[src/rtl/muldiv_unit.sv]
// Iterative multiply/divide unit with HI/LO registers for the MIPS datapath.
// Shift-add multiply and restoring divide, one bit per cycle, with a pipeline Stall interlock.
module muldiv_unit #(
    parameter int unsigned DATA_WIDTH  = 32,
    parameter logic [2:0]  RTYPE_ALUOP = 3'b111
) (
    input  logic                  clk,
    input  logic                  reset,
    input  logic                  start,
    input  logic [2:0]            ALUOp,
    input  logic [5:0]            ALUFunction,
    input  logic [DATA_WIDTH-1:0] A,
    input  logic [DATA_WIDTH-1:0] B,
    output logic [DATA_WIDTH-1:0] HI,
    output logic [DATA_WIDTH-1:0] LO,
    output logic [DATA_WIDTH-1:0] ReadData,
    output logic                  busy,
    output logic                  done,
    output logic                  div0,
    output logic                  Stall
);

    localparam int unsigned W  = DATA_WIDTH;
    localparam int unsigned CW = $clog2(W);
    localparam logic [CW-1:0] CNT_LAST = CW'(W - 1);

    localparam logic [5:0] F_MFHI  = 6'b010000;
    localparam logic [5:0] F_MTHI  = 6'b010001;
    localparam logic [5:0] F_MFLO  = 6'b010010;
    localparam logic [5:0] F_MTLO  = 6'b010011;
    localparam logic [5:0] F_MULT  = 6'b011000;
    localparam logic [5:0] F_MULTU = 6'b011001;
    localparam logic [5:0] F_DIV   = 6'b011010;
    localparam logic [5:0] F_DIVU  = 6'b011011;

    typedef enum logic [1:0] {StIdle, StCalc, StFix, StDone} state_e;

    state_e         r_state, w_state_nxt;
    logic [2*W-1:0] r_prod, w_prod_nxt;
    logic [W-1:0]   r_b, w_b_nxt;
    logic [W-1:0]   r_hi, w_hi_nxt;
    logic [W-1:0]   r_lo, w_lo_nxt;
    logic [CW-1:0]  r_cnt, w_cnt_nxt;
    logic           r_is_div, w_is_div_nxt;
    logic           r_neg_q, w_neg_q_nxt;
    logic           r_neg_r, w_neg_r_nxt;
    logic           r_div0, w_div0_nxt;

    logic w_rtype, w_is_mult, w_is_div, w_signed_op, w_launch, w_busy, w_accept;
    logic w_mfhi, w_mflo, w_mthi, w_mtlo;

    assign w_rtype     = start && (ALUOp == RTYPE_ALUOP);
    assign w_is_mult   = w_rtype && ((ALUFunction == F_MULT) || (ALUFunction == F_MULTU));
    assign w_is_div    = w_rtype && ((ALUFunction == F_DIV) || (ALUFunction == F_DIVU));
    assign w_signed_op = (ALUFunction == F_MULT) || (ALUFunction == F_DIV);
    assign w_launch    = w_is_mult || w_is_div;
    assign w_mfhi      = w_rtype && (ALUFunction == F_MFHI);
    assign w_mflo      = w_rtype && (ALUFunction == F_MFLO);
    assign w_mthi      = w_rtype && (ALUFunction == F_MTHI);
    assign w_mtlo      = w_rtype && (ALUFunction == F_MTLO);
    assign w_busy      = (r_state == StCalc) || (r_state == StFix);
    assign w_accept    = w_launch && !w_busy;

    logic [W-1:0] w_abs_a, w_abs_b;
    assign w_abs_a = (w_signed_op && A[W-1]) ? -A : A;
    assign w_abs_b = (w_signed_op && B[W-1]) ? -B : B;

    // Multiply step: conditionally add multiplicand into the upper half, then shift right.
    logic [W:0]     w_sum;
    logic [2*W-1:0] w_mul_step;
    assign w_sum      = {1'b0, r_prod[2*W-1:W]} + {1'b0, r_b};
    assign w_mul_step = r_prod[0] ? {w_sum, r_prod[W-1:1]} : {1'b0, r_prod[2*W-1:1]};

    // Divide step: r_prod holds {remainder, dividend/quotient}; trial-subtract after a left shift.
    logic [W:0]     w_diff;
    logic [2*W-1:0] w_div_step;
    assign w_diff     = r_prod[2*W-1:W-1] - {1'b0, r_b};
    assign w_div_step = w_diff[W] ? {r_prod[2*W-2:0], 1'b0}
                                  : {w_diff[W-1:0], r_prod[W-2:0], 1'b1};

    logic [2*W-1:0] w_mul_res;
    logic [W-1:0]   w_quo, w_rem;
    assign w_mul_res = r_neg_q ? -r_prod : r_prod;
    assign w_quo     = r_neg_q ? -r_prod[W-1:0] : r_prod[W-1:0];
    assign w_rem     = r_neg_r ? -r_prod[2*W-1:W] : r_prod[2*W-1:W];

    always_comb begin
        w_state_nxt  = r_state;
        w_prod_nxt   = r_prod;
        w_b_nxt      = r_b;
        w_hi_nxt     = r_hi;
        w_lo_nxt     = r_lo;
        w_cnt_nxt    = r_cnt;
        w_is_div_nxt = r_is_div;
        w_neg_q_nxt  = r_neg_q;
        w_neg_r_nxt  = r_neg_r;
        w_div0_nxt   = 1'b0;
        case (r_state)
            StIdle, StDone: begin
                w_state_nxt = StIdle;
                if (w_accept) begin
                    w_prod_nxt   = {{W{1'b0}}, w_abs_a};
                    w_b_nxt      = w_abs_b;
                    w_cnt_nxt    = '0;
                    w_is_div_nxt = w_is_div;
                    w_neg_q_nxt  = w_signed_op && (A[W-1] ^ B[W-1]);
                    w_neg_r_nxt  = w_signed_op && A[W-1];
                    if (w_is_div && (B == '0)) begin
                        w_state_nxt = StDone;
                        w_div0_nxt  = 1'b1;
                    end else begin
                        w_state_nxt = StCalc;
                    end
                end else if (w_mthi) begin
                    w_hi_nxt = A;
                end else if (w_mtlo) begin
                    w_lo_nxt = A;
                end
            end
            StCalc: begin
                w_prod_nxt = r_is_div ? w_div_step : w_mul_step;
                w_cnt_nxt  = r_cnt + CW'(1);
                if (r_cnt == CNT_LAST) begin
                    w_state_nxt = StFix;
                end
            end
            StFix: begin
                w_state_nxt = StDone;
                if (r_is_div) begin
                    w_hi_nxt = w_rem;
                    w_lo_nxt = w_quo;
                end else begin
                    {w_hi_nxt, w_lo_nxt} = w_mul_res;
                end
            end
            default: w_state_nxt = StIdle;
        endcase
    end

    always_ff @(posedge clk or negedge reset) begin
        if (!reset) begin
            r_state  <= StIdle;
            r_prod   <= '0;
            r_b      <= '0;
            r_hi     <= '0;
            r_lo     <= '0;
            r_cnt    <= '0;
            r_is_div <= 1'b0;
            r_neg_q  <= 1'b0;
            r_neg_r  <= 1'b0;
            r_div0   <= 1'b0;
        end else begin
            r_state  <= w_state_nxt;
            r_prod   <= w_prod_nxt;
            r_b      <= w_b_nxt;
            r_hi     <= w_hi_nxt;
            r_lo     <= w_lo_nxt;
            r_cnt    <= w_cnt_nxt;
            r_is_div <= w_is_div_nxt;
            r_neg_q  <= w_neg_q_nxt;
            r_neg_r  <= w_neg_r_nxt;
            r_div0   <= w_div0_nxt;
        end
    end

    assign HI       = r_hi;
    assign LO       = r_lo;
    assign busy     = w_busy;
    assign done     = (r_state == StDone);
    assign div0     = r_div0;
    assign Stall    = w_busy && (w_launch || w_mfhi || w_mflo || w_mthi || w_mtlo);
    assign ReadData = w_mfhi ? r_hi : (w_mflo ? r_lo : '0);

endmodule

[config.mk]
export PLATFORM = ihp-sg13g2
export DESIGN_NAME = muldiv_unit
export DESIGN_NICKNAME = d
export VERILOG_FILES = /design/src/rtl/muldiv_unit.sv
export SDC_FILE = /design/constraint.sdc
export NUM_CORES = 1
export LEC_CHECK = 0
export BUFFER_PORTS_ARGS = -buffer_cell sg13g2_buf_2
export CORE_ASPECT_RATIO = 0.7
export CORE_MARGIN = 17
export CORE_UTILIZATION = 50
export DETAILED_ROUTE_END_ITERATION = 6
export PLACE_DENSITY_LB_ADDON = 0.25
export REMOVE_ABC_BUFFERS = 1
export SLEW_MARGIN = 10
export SYNTH_ARGS = -nofsm -noshare
export SYNTH_HDL_FRONTEND = slang
export SYNTH_SLANG_ARGS = --single-unit
[constraint.sdc]
create_clock -name clk -period 4 [get_ports clk]
set_clock_uncertainty 0.05 [all_clocks]
set_input_delay 0.4 -clock clk [delete_from_list [all_inputs] [get_ports clk]]
set_output_delay 0.4 -clock clk [all_outputs]
set_load 0.005 [all_outputs]
# == Yosys cells after proc, flatten, opt, wreduce, memory -nomap -nowiden ==
# Cells that the tools add are included.
# Widths: inputs -> output; s select.
# word_totals
register_bits,171
inputBits,76
out_inout_bits,100
elab_cells,100
# classes
addsub,8
n_eq_ne,19
n_mux,30
n_bitwise,1
reduce_logical,32
# op_table
operator,count
$mux 32,13
$mux 64,5
$neg 32->32,4
$pmux 32 s2,2
$pmux 64 s2,1
$neg 64->64,1
$eq 6x5->1 const B,8
$add 32x32->33,1
$sub 33x32->33,1
$logic_not 32->1,1
$logic_and 1x1->1,13
$ne 2x2->1 const B,5
$pmux 5 s2,1
$logic_or 1x1->1,9
$mux 2,3
$pmux 2 s3,1
$add 5x1->5 const B,1
$eq 5x5->1 const B,1
$mux 5,1
$eq 2x2->1 const B,2
$reduce_and 2->1,2
$reduce_and 4->1,1
$reduce_bool 2->1,2
$eq 3x3->1 const B,1
8 further kinds,10

# == Logic depth before layout (Yosys ltp) ==
# Gate-level depths: netlist of run 1.
# depth
ltp_word,9
mapped_depth,21
mapped_depth_nobuf,14

# == Least setup slack after synthesis of run 1 ==
# OpenSTA, ideal clock, no wires.
# synth_path
path_kind,in2reg
start,in B[1]
end,reg r_state[1]
setup_ns,0.121
t_arrival_ns,2.583
t_required_ns,3.829
setup_slack_ns,1.246
path_stages,19
path_buffers,5
path_cell_list,buf_2 -> or4_1 -> buf_2 -> nor4_2 -> nand4_1 -> nor4_2 -> nand2b_2 -> or4_1 -> or2_1 -> buf_2 -> nor4_2 -> nand2b_2 -> or4_1 -> buf_2 -> nor4_2 -> and4_1 -> buf_2 -> a21oi_1 -> nor2_1
# synth_via
elab_chain_len,5
# synth_rtl
element,line,text
from (decl),13,"input logic [DATA_WIDTH-1:0] B,"
$logic_not 32->1,108,if (w_is_div && (B == '0)) begin
$logic_and 1x1->1,108,
$mux 2,108,
$mux 2,101,if (w_accept) begin
$pmux 2 s3,98,case (r_state)
to (signal assigned),142,r_state <= StIdle;
to (signal assigned),153,r_state <= w_state_nxt;
to (decl),38,"state_e r_state, w_state_nxt;"
# No other way between the ends.
# A chain may end at the register's enable or synchronous reset.

# == Worst setup path after layout of run 1 ==
# layout_path
start,reg r_b[0]
end,reg r_prod[38]
# layout_via
elab_chain_len,4
word_cells_on_any_way,6
classes_between,add/sub: 2; mux: 4
# layout_rtl
element,line,text
from (decl),40,"logic [W-1:0] r_b, w_b_nxt;"
from (signal assigned),155,r_b <= w_b_nxt;
$sub 33x32->33 / $add 32x32->33 (equally long branches),"77, 71",
"$mux 64, on equally long branches","78, 72",
$mux 64 *,121,w_prod_nxt = r_is_div ? w_div_step : w_mul_step;
$pmux 64 s2 *,98,
to (signal assigned),154,r_prod <= w_prod_nxt;
to (decl),39,"logic [2*W-1:0] r_prod, w_prod_nxt;"
# Mark *: on every way between the ends. The rest lies on a longest branch, timed or not.

==> qor.csv, run 1 <==
metric,value,unit
drive_gt1_share,10.2,%
drv_cap,0,
power.density,337,nW/um^2
grt_max_degree,17,
insertedDiodeCount,0,
grt_pass1_vias,15100,
drc,0,
grtUsagemetal3,20.1,%
hold_start,r_cnt[3],
crit_start,r_b[0],
ant_nets,0,
fin_crit_sh,85.0,%
min_to,r_cnt[3],
reg2reg_to,r_prod[38],
internal_power,6.74,mW
power.share.clock,23.9,%
viasPerCell,6.46,
drtIter0Drc,816,
clock_path_buffers,3,
startpoint_type,register,
slew_viol_final,0,
metal2_usage,25.8,%
outcome,"complete, but fails checks",
clk_pin_slew,0.02,ns
min_period,3.40,ns
nNetsFinal,2429,
routedWlPerCell,28.0,microns
fp.dieH,232,microns
p_seq_share,36.9,%
rsz0062_at_grt,no,
grt_pass1_wl,101,mm
vias,15300,
timing.fmax,294,MHz
nWellTaps,0,
syn2layout_area_growth,10.7,%
ys_ff_latch,171,
reg2reg_from,r_b[0],
setup_violations,0,
cts_buffers,49,
gr-total-overflow,0,
start_util,51.4,%
grtUsagemetal4,0.149,%
clk_latency,0.30,ns
grt_antenna_before_repair,0,
crit_fanout,8,
finalHoldViolCount,0,
ctsHoldBuffers,0,
cts_root_buf,buf_16,
clock-sinks,171,
routed_wl,66.0,mm
firstDrtPassIters,5,
postCtsSetupBuffers,0,
max-vdd-ir-drop,7.34,mV
relSlewSlack,62.1,%
power.leakage,1630,nW
yosysUniqueCellTypes,34,
end_kind,register,
gp_congestion,0.476,
p_comb_share,39.2,%
ctsResizeCount,0,
tns,0,ns
synth.yosys.seq_area_share,30.0,%
syn_area,27900,sq um
coreArea,54300,sq um
grtUsageTotal,11.4,%
grt-busiest-layer,Metal2,
tightest_slew,0.950,ns
violations,fanout limit,
cts_tree,done,
critPathKind,register to register,
hold_class,register to register,
whs_path_depth,2,
p_sw_share,35.3,%
place_ws,0.622,ns
cp.arrival,3.51,ns
synth_area_per_cell,12.6,sq um
ios,176,
reg2reg_slack,0.60,ns
syn_inst,2220,
dieArea,73300,sq um
p_switching,3.69,mW
r2r_cells,15,
htree_num_levels,5,
hpwlAfterDp,53.3,mm
yosysWarnings,1,
drv_fanout,1,
crit_required,4.11,ns
numPortBuffers,175,
die_x,316,microns
fp-row-count,51,
worst_slack,0.600,ns
[synth_stat cells]
cell type | n | area (sq um)
nor4_2 | 6 | 131
nand3b_1 | 8 | 102
nand4_1 | 13 | 142
buf_2 | 45 | 408
nor2b_1 | 48 | 435
nor3_2 | 2 | 32.7
o21ai_1 | 259 | 2350
nand2_1 | 270 | 1960
a21oi_2 | 2 | 29.0
xor2_1 | 77 | 1120
and3_1 | 7 | 88.9
buf_8 | 2 | 47.2
or3_1 | 14 | 178
nor4_1 | 24 | 261
nand2b_1 | 66 | 599
or4_1 | 10 | 145
nor3_1 | 63 | 572
nand2b_2 | 3 | 43.5
inv_2 | 1 | 7.26
mux2_1 | 56 | 1020
xnor2_1 | 158 | 2290
inv_1 | 93 | 506
a21o_1 | 20 | 254
buf_1 | 238 | 1730
a21oi_1 | 150 | 1360
nand3_1 | 63 | 572
or2_1 | 24 | 218
dfrbpq_1 | 171 | 8380
a221oi_1 | 19 | 276
and4_1 | 5 | 72.6
nor2_1 | 188 | 1360
a22oi_1 | 71 | 770
and2_1 | 31 | 281
buf_4 | 13 | 189
[area by class of cell]
cell class / instances / area, sq um
fillers: 3101 / 23400
multi-input cells: 1657 / 16700
flip-flops and latches: 171 / 8380
repair buffers: 380 / 3080
clock buffers: 49 / 2220
inverters: 94 / 513
clock inverters: 11 / 59.9
[worst max-delay path by stage]
stage / cells after the start / to
after floorplan: 6 / r_state[1]
after global placement: 15 / r_prod[38]
after detailed placement: 15 / r_prod[38]
after CTS: 15 / r_prod[38]
after global routing: 15 / r_prod[38]
final: 15 / r_prod[38]
[per-layer routing]
| metal | vias to the layer above | wire length [microns] |
|---|---|---|
| Metal5 | - | 29 |
| Metal4 | 5 | 2460 |
| Metal3 | 426 | 31600 |
| Metal2 | 7100 | 31900 |
| Metal1 | 7732 | - |
[logic make-up after synthesis]
family	Yosys count	share of synthesized area, %
simple gates	845	25.8
compound gates	521	18.0
buf+inv	392	10.3
xor+xnor	235	12.2
flops	171	30.0
mux	56	3.64
[critical path: stages, from the launching register on]
cell and delay [ns]:
dfrbpq_1 0.25, nor2b_1 0.20, a221oi_1 0.19, o21ai_1 0.29, and2_1 0.17, a221oi_1 0.14
nor3_1 0.46, nor3_1 0.19, nor4_1 0.17, or3_1 0.17, mux2_1 0.20, nand2_1 0.16
buf_1 0.25, nand3_1 0.14, xor2_1 0.13, o21ai_1 0.10
[stage by stage]
stage	utilization, %	total power, mW	cell area [sq um]	hold slack (ns)	std cells
floorplan	-	6.44	25600	0.212	1922
CTS	56.9	10.4	30900	0.241	2362
detailed placement	52.7	7.87	28600	0.234	2302
global placement	52.7	7.76	28600	0.226	2302
finish	56.9	10.4	30900	0.250	2362
global route	56.9	11.0	30900	0.258	2362
[power by group through the flow]
| stage | Sequential [mW] | Combinational, mW | Clock (mW) |
|---|---|---|---|
| 3_5_place_dp | 3.86 | 4.01 | 0 |
| 6_report | 3.85 | 4.08 | 2.50 |
| 5_1_grt | 3.93 | 4.50 | 2.58 |
| 3_3_place_gp | 3.84 | 3.92 | 0 |
| 4_1_cts | 3.85 | 4.04 | 2.50 |
| 2_1_floorplan | 3.83 | 2.61 | 0 |
[cell usage in the layout (no fill, tap or decap), types with 66 or more instances in the layout]
master / synthesis / layout
a21oi_1: 150 / 150
a22oi_1: 71 / 71
buf_1: 238 / 203
buf_2: 45 / 177
dfrbpq_1: 171 / 171
inv_1: 93 / 104
nand2_1: 270 / 270
nand2b_1: 66 / 66
nor2_1: 188 / 188
o21ai_1: 259 / 259
xnor2_1: 158 / 158
xor2_1: 77 / 77
[flip-flops by register name (all words and copies together) (netlist names)]
name and flops:
r_prod 64, div0 1, r_neg_q 1, r_b 32, HI 32, r_is_div 1, r_state 2, LO 32
r_neg_r 1, r_cnt 5
No activity file was read; power rests on OpenSTA's default activity.
==> inputs of run 2 (changes only) <==
--- a/config.mk
+++ b/config.mk
@@ -12,6 +12,7 @@
 export DETAILED_ROUTE_END_ITERATION = 6
 export PLACE_DENSITY_LB_ADDON = 0.25
 export REMOVE_ABC_BUFFERS = 1
+export SKIP_CTS_REPAIR_TIMING = 1
 export SLEW_MARGIN = 10
 export SYNTH_ARGS = -nofsm -noshare
 export SYNTH_HDL_FRONTEND = slang
==> constraint.sdc (replaced) <==
create_clock -name clk -period 4 [get_ports clk]
set_clock_uncertainty 0.05 [all_clocks]
set_input_delay 0 -clock clk [delete_from_list [all_inputs] [get_ports clk]]
set_output_delay 0 -clock clk [all_outputs]
set_load 0.005 [all_outputs]
==> qor.csv, run 2 (same netlist as run 1, synthesis figures left out) <==
metric,value,unit,change
drv_fanout,1,,unchanged
final_cell_mix,"nand2_1 (270), o21ai_1 (259), buf_1 (198)",,"was nand2_1 (270), o21ai_1 (259), buf_1 (203)"
fp-row-count,51,,unchanged
drv_cap,0,,unchanged
max-vdd-ir-drop,5.46,mV,was 7.34 mV
grt_max_degree,17,,unchanged
rsz0062_at_grt,no,,unchanged
routedWlPerCell,28.1,microns,was 28.0 microns
fin_crit_sh,88.5,%,was 85.0%
critPathKind,register to register,,unchanged
crit_cells,16,,was 15
crit_fanout,8,,unchanged
setup_violations,0,,unchanged
fp.dieH,232,microns,unchanged
dieArea,73300,sq um,unchanged
holdWs,0.0518,ns,was 0.250 ns
crit_start,r_b[0],,unchanged
drtIter0Drc,1057,,was 816
finalHoldViolCount,0,,unchanged
numPortBuffers,175,,unchanged
fin_util,58.9,%,was 56.9%
clk_pin_slew,0.02,ns,about the same
hpwlAfterDp,53.4,mm,was 53.3 mm
syn2layout_area_growth,14.5,%,was 10.7%
grtUsageTotal,11.6,%,was 11.4%
power.density,328,nW/um^2,was 337 nW/um^2
p_comb_share,39.4,%,was 39.2%
reg2reg_to,r_prod[36],,was r_prod[38]
p_sw_share,35.5,%,was 35.3%
cp_cell_sequence,"nor2b_1, a221oi_1, o21ai_1, and2_1, a221oi_1, nor3_1, nor3_1, nor4_1, or3_1, mux2_1, and2_1, buf_1, buf_1, nor2_1, xnor2_1, o21ai_1",,"was nor2b_1, a221oi_1, o21ai_1, and2_1, a221oi_1, nor3_1, nor3_1, nor4_1, or3_1, mux2_1, nand2_1, buf_1, nand3_1, xor2_1, o21ai_1"
crit_family,simple AND/OR/NAND/NOR gates,,unchanged
wl_metal2,32.7,mm,was 31.9 mm
layout_commonest_cell,nand2_1,,unchanged
ios,176,,unchanged
r2r_cells,16,,was 15
whs_path_depth,4,,was 2
min_to,r_neg_q,,was r_cnt[3]
p_seq_share,36.7,%,was 36.9%
gr-total-overflow,0,,unchanged
start_util,51.4,%,unchanged
reg2reg_slack,0.46,ns,was 0.60 ns
drc,0,,unchanged
cts_buffers,49,,unchanged
cp_slowest_cell,nor3_1,,unchanged
cts_tree,done,,unchanged
grt_pass1_vias,15300,,was 15100
regMostFlops,r_prod,,unchanged
nNetsFinal,2490,,was 2429
ant_nets,0,,unchanged
metal2_usage,26.1,%,was 25.8%
violations,fanout limit,,unchanged
startpoint_type,register,,unchanged
critPathBufInv,2,,was 1
drive_gt1_share,9.82,%,was 10.2%
viasPerCell,6.49,,was 6.46
grt_pass1_wl,103,mm,was 101 mm
grt-busiest-layer,Metal2,,unchanged
relSlewSlack,64.9,%,was 62.1%
reg2reg_from,r_b[0],,unchanged
vias,15700,,was 15300
timing.fmax,282,MHz,was 294 MHz
clock-sinks,171,,unchanged
nWellTaps,0,,unchanged
finalPower,10.5,mW,was 10.4 mW
clk_latency,0.30,ns,about the same
hold_class,primary input to register,,was register to register
grtUsagemetal4,0.143,%,was 0.149%
dpl_cell_area,28600,sq um,about the same
tightest_slew,0.881,ns,was 0.950 ns
die_x,316,microns,unchanged
firstDrtPassIters,4,,was 5
crit_path_max_incr_delay,0.48,ns,was 0.46 ns
htree_num_levels,5,,unchanged
cp.arrival,3.65,ns,was 3.51 ns
insertedDiodeCount,0,,unchanged
hold_start,ALUFunction[2],,was r_cnt[3]
gp_congestion,0.489,,was 0.476
coreArea,54300,sq um,unchanged
routed_wl,68.1,mm,was 66.0 mm
largest_reg_flops,64,,unchanged
crit_required,4.11,ns,about the same
clock_path_buffers,3,,unchanged
grtUsagemetal3,20.6,%,was 20.1%
tns,0,ns,unchanged
wl_metal3,32.6,mm,was 31.6 mm
power.share.clock,23.8,%,was 23.9%
min_period,3.54,ns,was 3.40 ns
internal_power,6.77,mW,was 6.74 mW
outcome,"complete, but fails checks",,unchanged
end_kind,register,,unchanged
grt_antenna_before_repair,0,,unchanged
metal4_length,2.73,mm,was 2.46 mm
power.leakage,1600,nW,was 1630 nW
cts_root_buf,buf_16,,unchanged
p_switching,3.72,mW,was 3.69 mW
slew_viol_final,0,,unchanged
final_area,32000,sq um,was 30900 sq um
-- run 2: stage by stage --
stage | worst slack, ns | cells
global placement | 0.758 | 2295
detailed placement | 0.564 | 2295
CTS | 0.544 | 2355
floorplan | 0.630 | 1922
finish | 0.459 | 2423
global route | 0.169 | 2423
-- run 2: layout make-up --
cell class	instances	area, sq um
Clock buffer	49	2220
Inverter	94	513
Fill cell	2966	22300
Timing Repair Buffer	441	4140
Multi-Input combinational cell	1657	16700
Clock inverter	11	59.9
Sequential cell	171	8380
-- run 2: worst max-delay path by stage --
stage                     slack (ns)          to
after floorplan                 0.63  r_state[1]
after global placement          0.76  r_prod[40]
after detailed placement        0.56  r_prod[36]
after CTS                       0.54  r_prod[36]
after global routing            0.17  r_prod[36]
final                           0.46  r_prod[36]
-- run 2: power by group through the flow --
stage	clock network (mW)	logic, mW	registers [mW]
6_report	2.50	4.14	3.86
5_1_grt	2.59	4.55	3.93
4_1_cts	2.51	4.04	3.84
3_5_place_dp	0	4.01	3.86
3_3_place_gp	0	3.93	3.83
2_1_floorplan	0	2.61	3.83
-- run 2: worst reg2reg max path: stages (launching register included) --
cell,delay [ns]
dfrbpq_1,0.24
nor2b_1,0.19
a221oi_1,0.20
o21ai_1,0.30
and2_1,0.18
a221oi_1,0.15
nor3_1,0.48
nor3_1,0.21
nor4_1,0.18
or3_1,0.18
mux2_1,0.15
and2_1,0.23
buf_1,0.17
buf_1,0.20
nor2_1,0.09
xnor2_1,0.11
o21ai_1,0.10
-- run 2: routing by layer --
layer   vias to the layer above  share of wire [%]
Metal1                     7858                  -
Metal2                     7354                 48
Metal3                      509                 48
Metal4                       12                4.0
Metal5                        -               0.17
==> inputs of run 3 (changes only) <==
--- a/config.mk
+++ b/config.mk
@@ -9,9 +9,11 @@
 export CORE_ASPECT_RATIO = 0.7
 export CORE_MARGIN = 17
 export CORE_UTILIZATION = 50
+export CTS_BUF_LIST = sg13g2_buf_16
 export DETAILED_ROUTE_END_ITERATION = 6
 export PLACE_DENSITY_LB_ADDON = 0.25
 export REMOVE_ABC_BUFFERS = 1
+export SETUP_SLACK_MARGIN = 0.5
 export SKIP_CTS_REPAIR_TIMING = 1
 export SLEW_MARGIN = 10
 export SYNTH_ARGS = -nofsm -noshare
==> qor.csv, run 3 (same netlist as run 1, synthesis figures left out) <==
metric,value,unit,change
hpwlAfterDp,53.4,mm,unchanged
drive_gt1_share,9.88,%,was 9.82%
crit_start,r_prod[31],,was r_b[0]
clk_pin_slew,0.02,ns,about the same
crit_required,4.11,ns,about the same
drv_cap,0,,unchanged
crit_fanout,8,,unchanged
cts_root_buf,buf_16,,unchanged
htree_num_levels,5,,unchanged
ios,176,,unchanged
drc,0,,unchanged
tns,0,ns,unchanged
holdWs,0.0528,ns,was 0.0518 ns
gp_congestion,0.489,,unchanged
rsz0062_at_grt,no,,unchanged
multi_input_area,16700,sq um,about the same
outcome,"complete, but fails checks",,unchanged
cts_buffers,49,,unchanged
clock_path_buffers,3,,unchanged
firstDrtPassIters,5,,was 4
hold_start,ALUFunction[2],,unchanged
largest_reg_flops,64,,unchanged
nNetsFinal,2495,,was 2490
critPathKind,register to register,,unchanged
topRoutingLayerUsed,Metal5,,unchanged
finalHoldViolCount,0,,unchanged
syn2layout_area_growth,14.7,%,was 14.5%
relSlewSlack,64.8,%,was 64.9%
dieArea,73300,sq um,unchanged
fin_crit_sh,80.6,%,was 88.5%
metal4_length,2.93,mm,was 2.73 mm
grt_max_degree,17,,unchanged
tightest_slew,0.883,ns,was 0.881 ns
grtUsageTotal,11.6,%,unchanged
nWellTaps,0,,unchanged
clock-sinks,171,,unchanged
nFillCells,2963,,was 2966
cp_cell_sequence,"nor2b_1, a221oi_1, buf_2, o21ai_1, and2_1, a221oi_1, nor3_2, nor3_1, nor4_1, or3_1, mux2_1, and2_1, buf_1, buf_1, nor2_1, xnor2_1, o21ai_1",,"was nor2b_1, a221oi_1, o21ai_1, and2_1, a221oi_1, nor3_1, nor3_1, nor4_1, or3_1, mux2_1, and2_1, buf_1, buf_1, nor2_1, xnor2_1, o21ai_1"
regArea,8380,sq um,unchanged
critPathBufInv,3,,was 2
slew_viol_final,0,,unchanged
max-vdd-ir-drop,5.47,mV,was 5.46 mV
power.density,328,nW/um^2,about the same
fp-row-count,51,,unchanged
drtIter0Drc,972,,was 1057
gr-total-overflow,0,,unchanged
reg2reg_from,r_prod[31],,was r_b[0]
crit_family,simple AND/OR/NAND/NOR gates,,unchanged
crit_path_max_incr_delay,0.30,ns,was 0.48 ns
clk_latency,0.30,ns,about the same
routed_wl,68.3,mm,was 68.1 mm
drv_fanout,1,,unchanged
violations,fanout limit,,unchanged
final_cell_mix,"nand2_1 (270), o21ai_1 (259), buf_1 (202)",,"was nand2_1 (270), o21ai_1 (259), buf_1 (198)"
power.leakage,1600,nW,about the same
viasPerCell,6.48,,was 6.49
setup_violations,0,,unchanged
end_kind,register,,unchanged
die_x,316,microns,unchanged
insertedDiodeCount,0,,unchanged
cp.arrival,3.33,ns,was 3.65 ns
layout_commonest_cell,nand2_1,,unchanged
ant_nets,0,,unchanged
start_util,51.4,%,unchanged
routedWlPerCell,28.1,microns,about the same
vias,15700,,about the same
cp_slowest_cell,a221oi_1,,was nor3_1
wl_metal3,32.6,mm,about the same
wl_metal2,32.7,mm,about the same
grt_pass1_vias,15300,,unchanged
grt_pass1_wl,103,mm,unchanged
hold_class,primary input to register,,unchanged
grt_antenna_before_repair,0,,unchanged
coreArea,54300,sq um,unchanged
numPortBuffers,175,,unchanged
regMostFlops,r_prod,,unchanged
startpoint_type,register,,unchanged
timing.fmax,310,MHz,was 282 MHz
fp.dieH,232,microns,unchanged
min_period,3.22,ns,was 3.54 ns
cts_tree,done,,unchanged
run 3: power by group:
group	switching [mW]	internal, mW
Combinational	2.45	1.69
Sequential	0.556	3.30
Clock	0.720	1.78
Total	3.73	6.78
run 3: final timing paths:
path	cells after the start	slack, ns	end
setup / recovery	17	0.78	r_prod[36]
hold / removal	4	0.05	r_neg_q
setup reg to reg	17	0.78	r_prod[36]
hold reg to reg	2	0.24	r_cnt[3]
max in group asynchronous	6	2.49	LO[2]
min in group asynchronous	2	0.34	r_b[7]
run 3: area by class of cell:
cell class | instances | area share, %
flip-flops and latches | 171 | 26.2
clock inverters | 11 | 0.187
repair buffers | 446 | 13.0
multi-input cells | 1657 | 52.1
inverters | 94 | 1.60
clock buffers | 49 | 6.94
run 3: per-layer routing:
metal	global-route usage (%)	vias to the layer above
Metal5	0	-
Metal4	0.143	6
Metal3	20.6	521
Metal2	26.1	7343
Metal1	-	7872
run 3: tightest hold or removal path: cells and delay by family:
family          cells  cell delay, ns
compound gates      1            0.05
buf+inv             1            0.06
simple gates        2            0.24
run 3: metrics by stage:
stage          cell area [sq um]  worst slack, ns  utilization, %  instances  power, mW
4_1_cts                    30900            0.544            56.8       2355       10.4
3_5_place_dp               28600            0.564            52.6       2295       7.86
2_1_floorplan              25600            0.630               -       1922       6.44
6_report                   32000            0.777            58.9       2428       10.5
5_1_grt                    32000            0.504            58.9       2428       11.1
3_3_place_gp               28600            0.758            52.6       2295       7.76
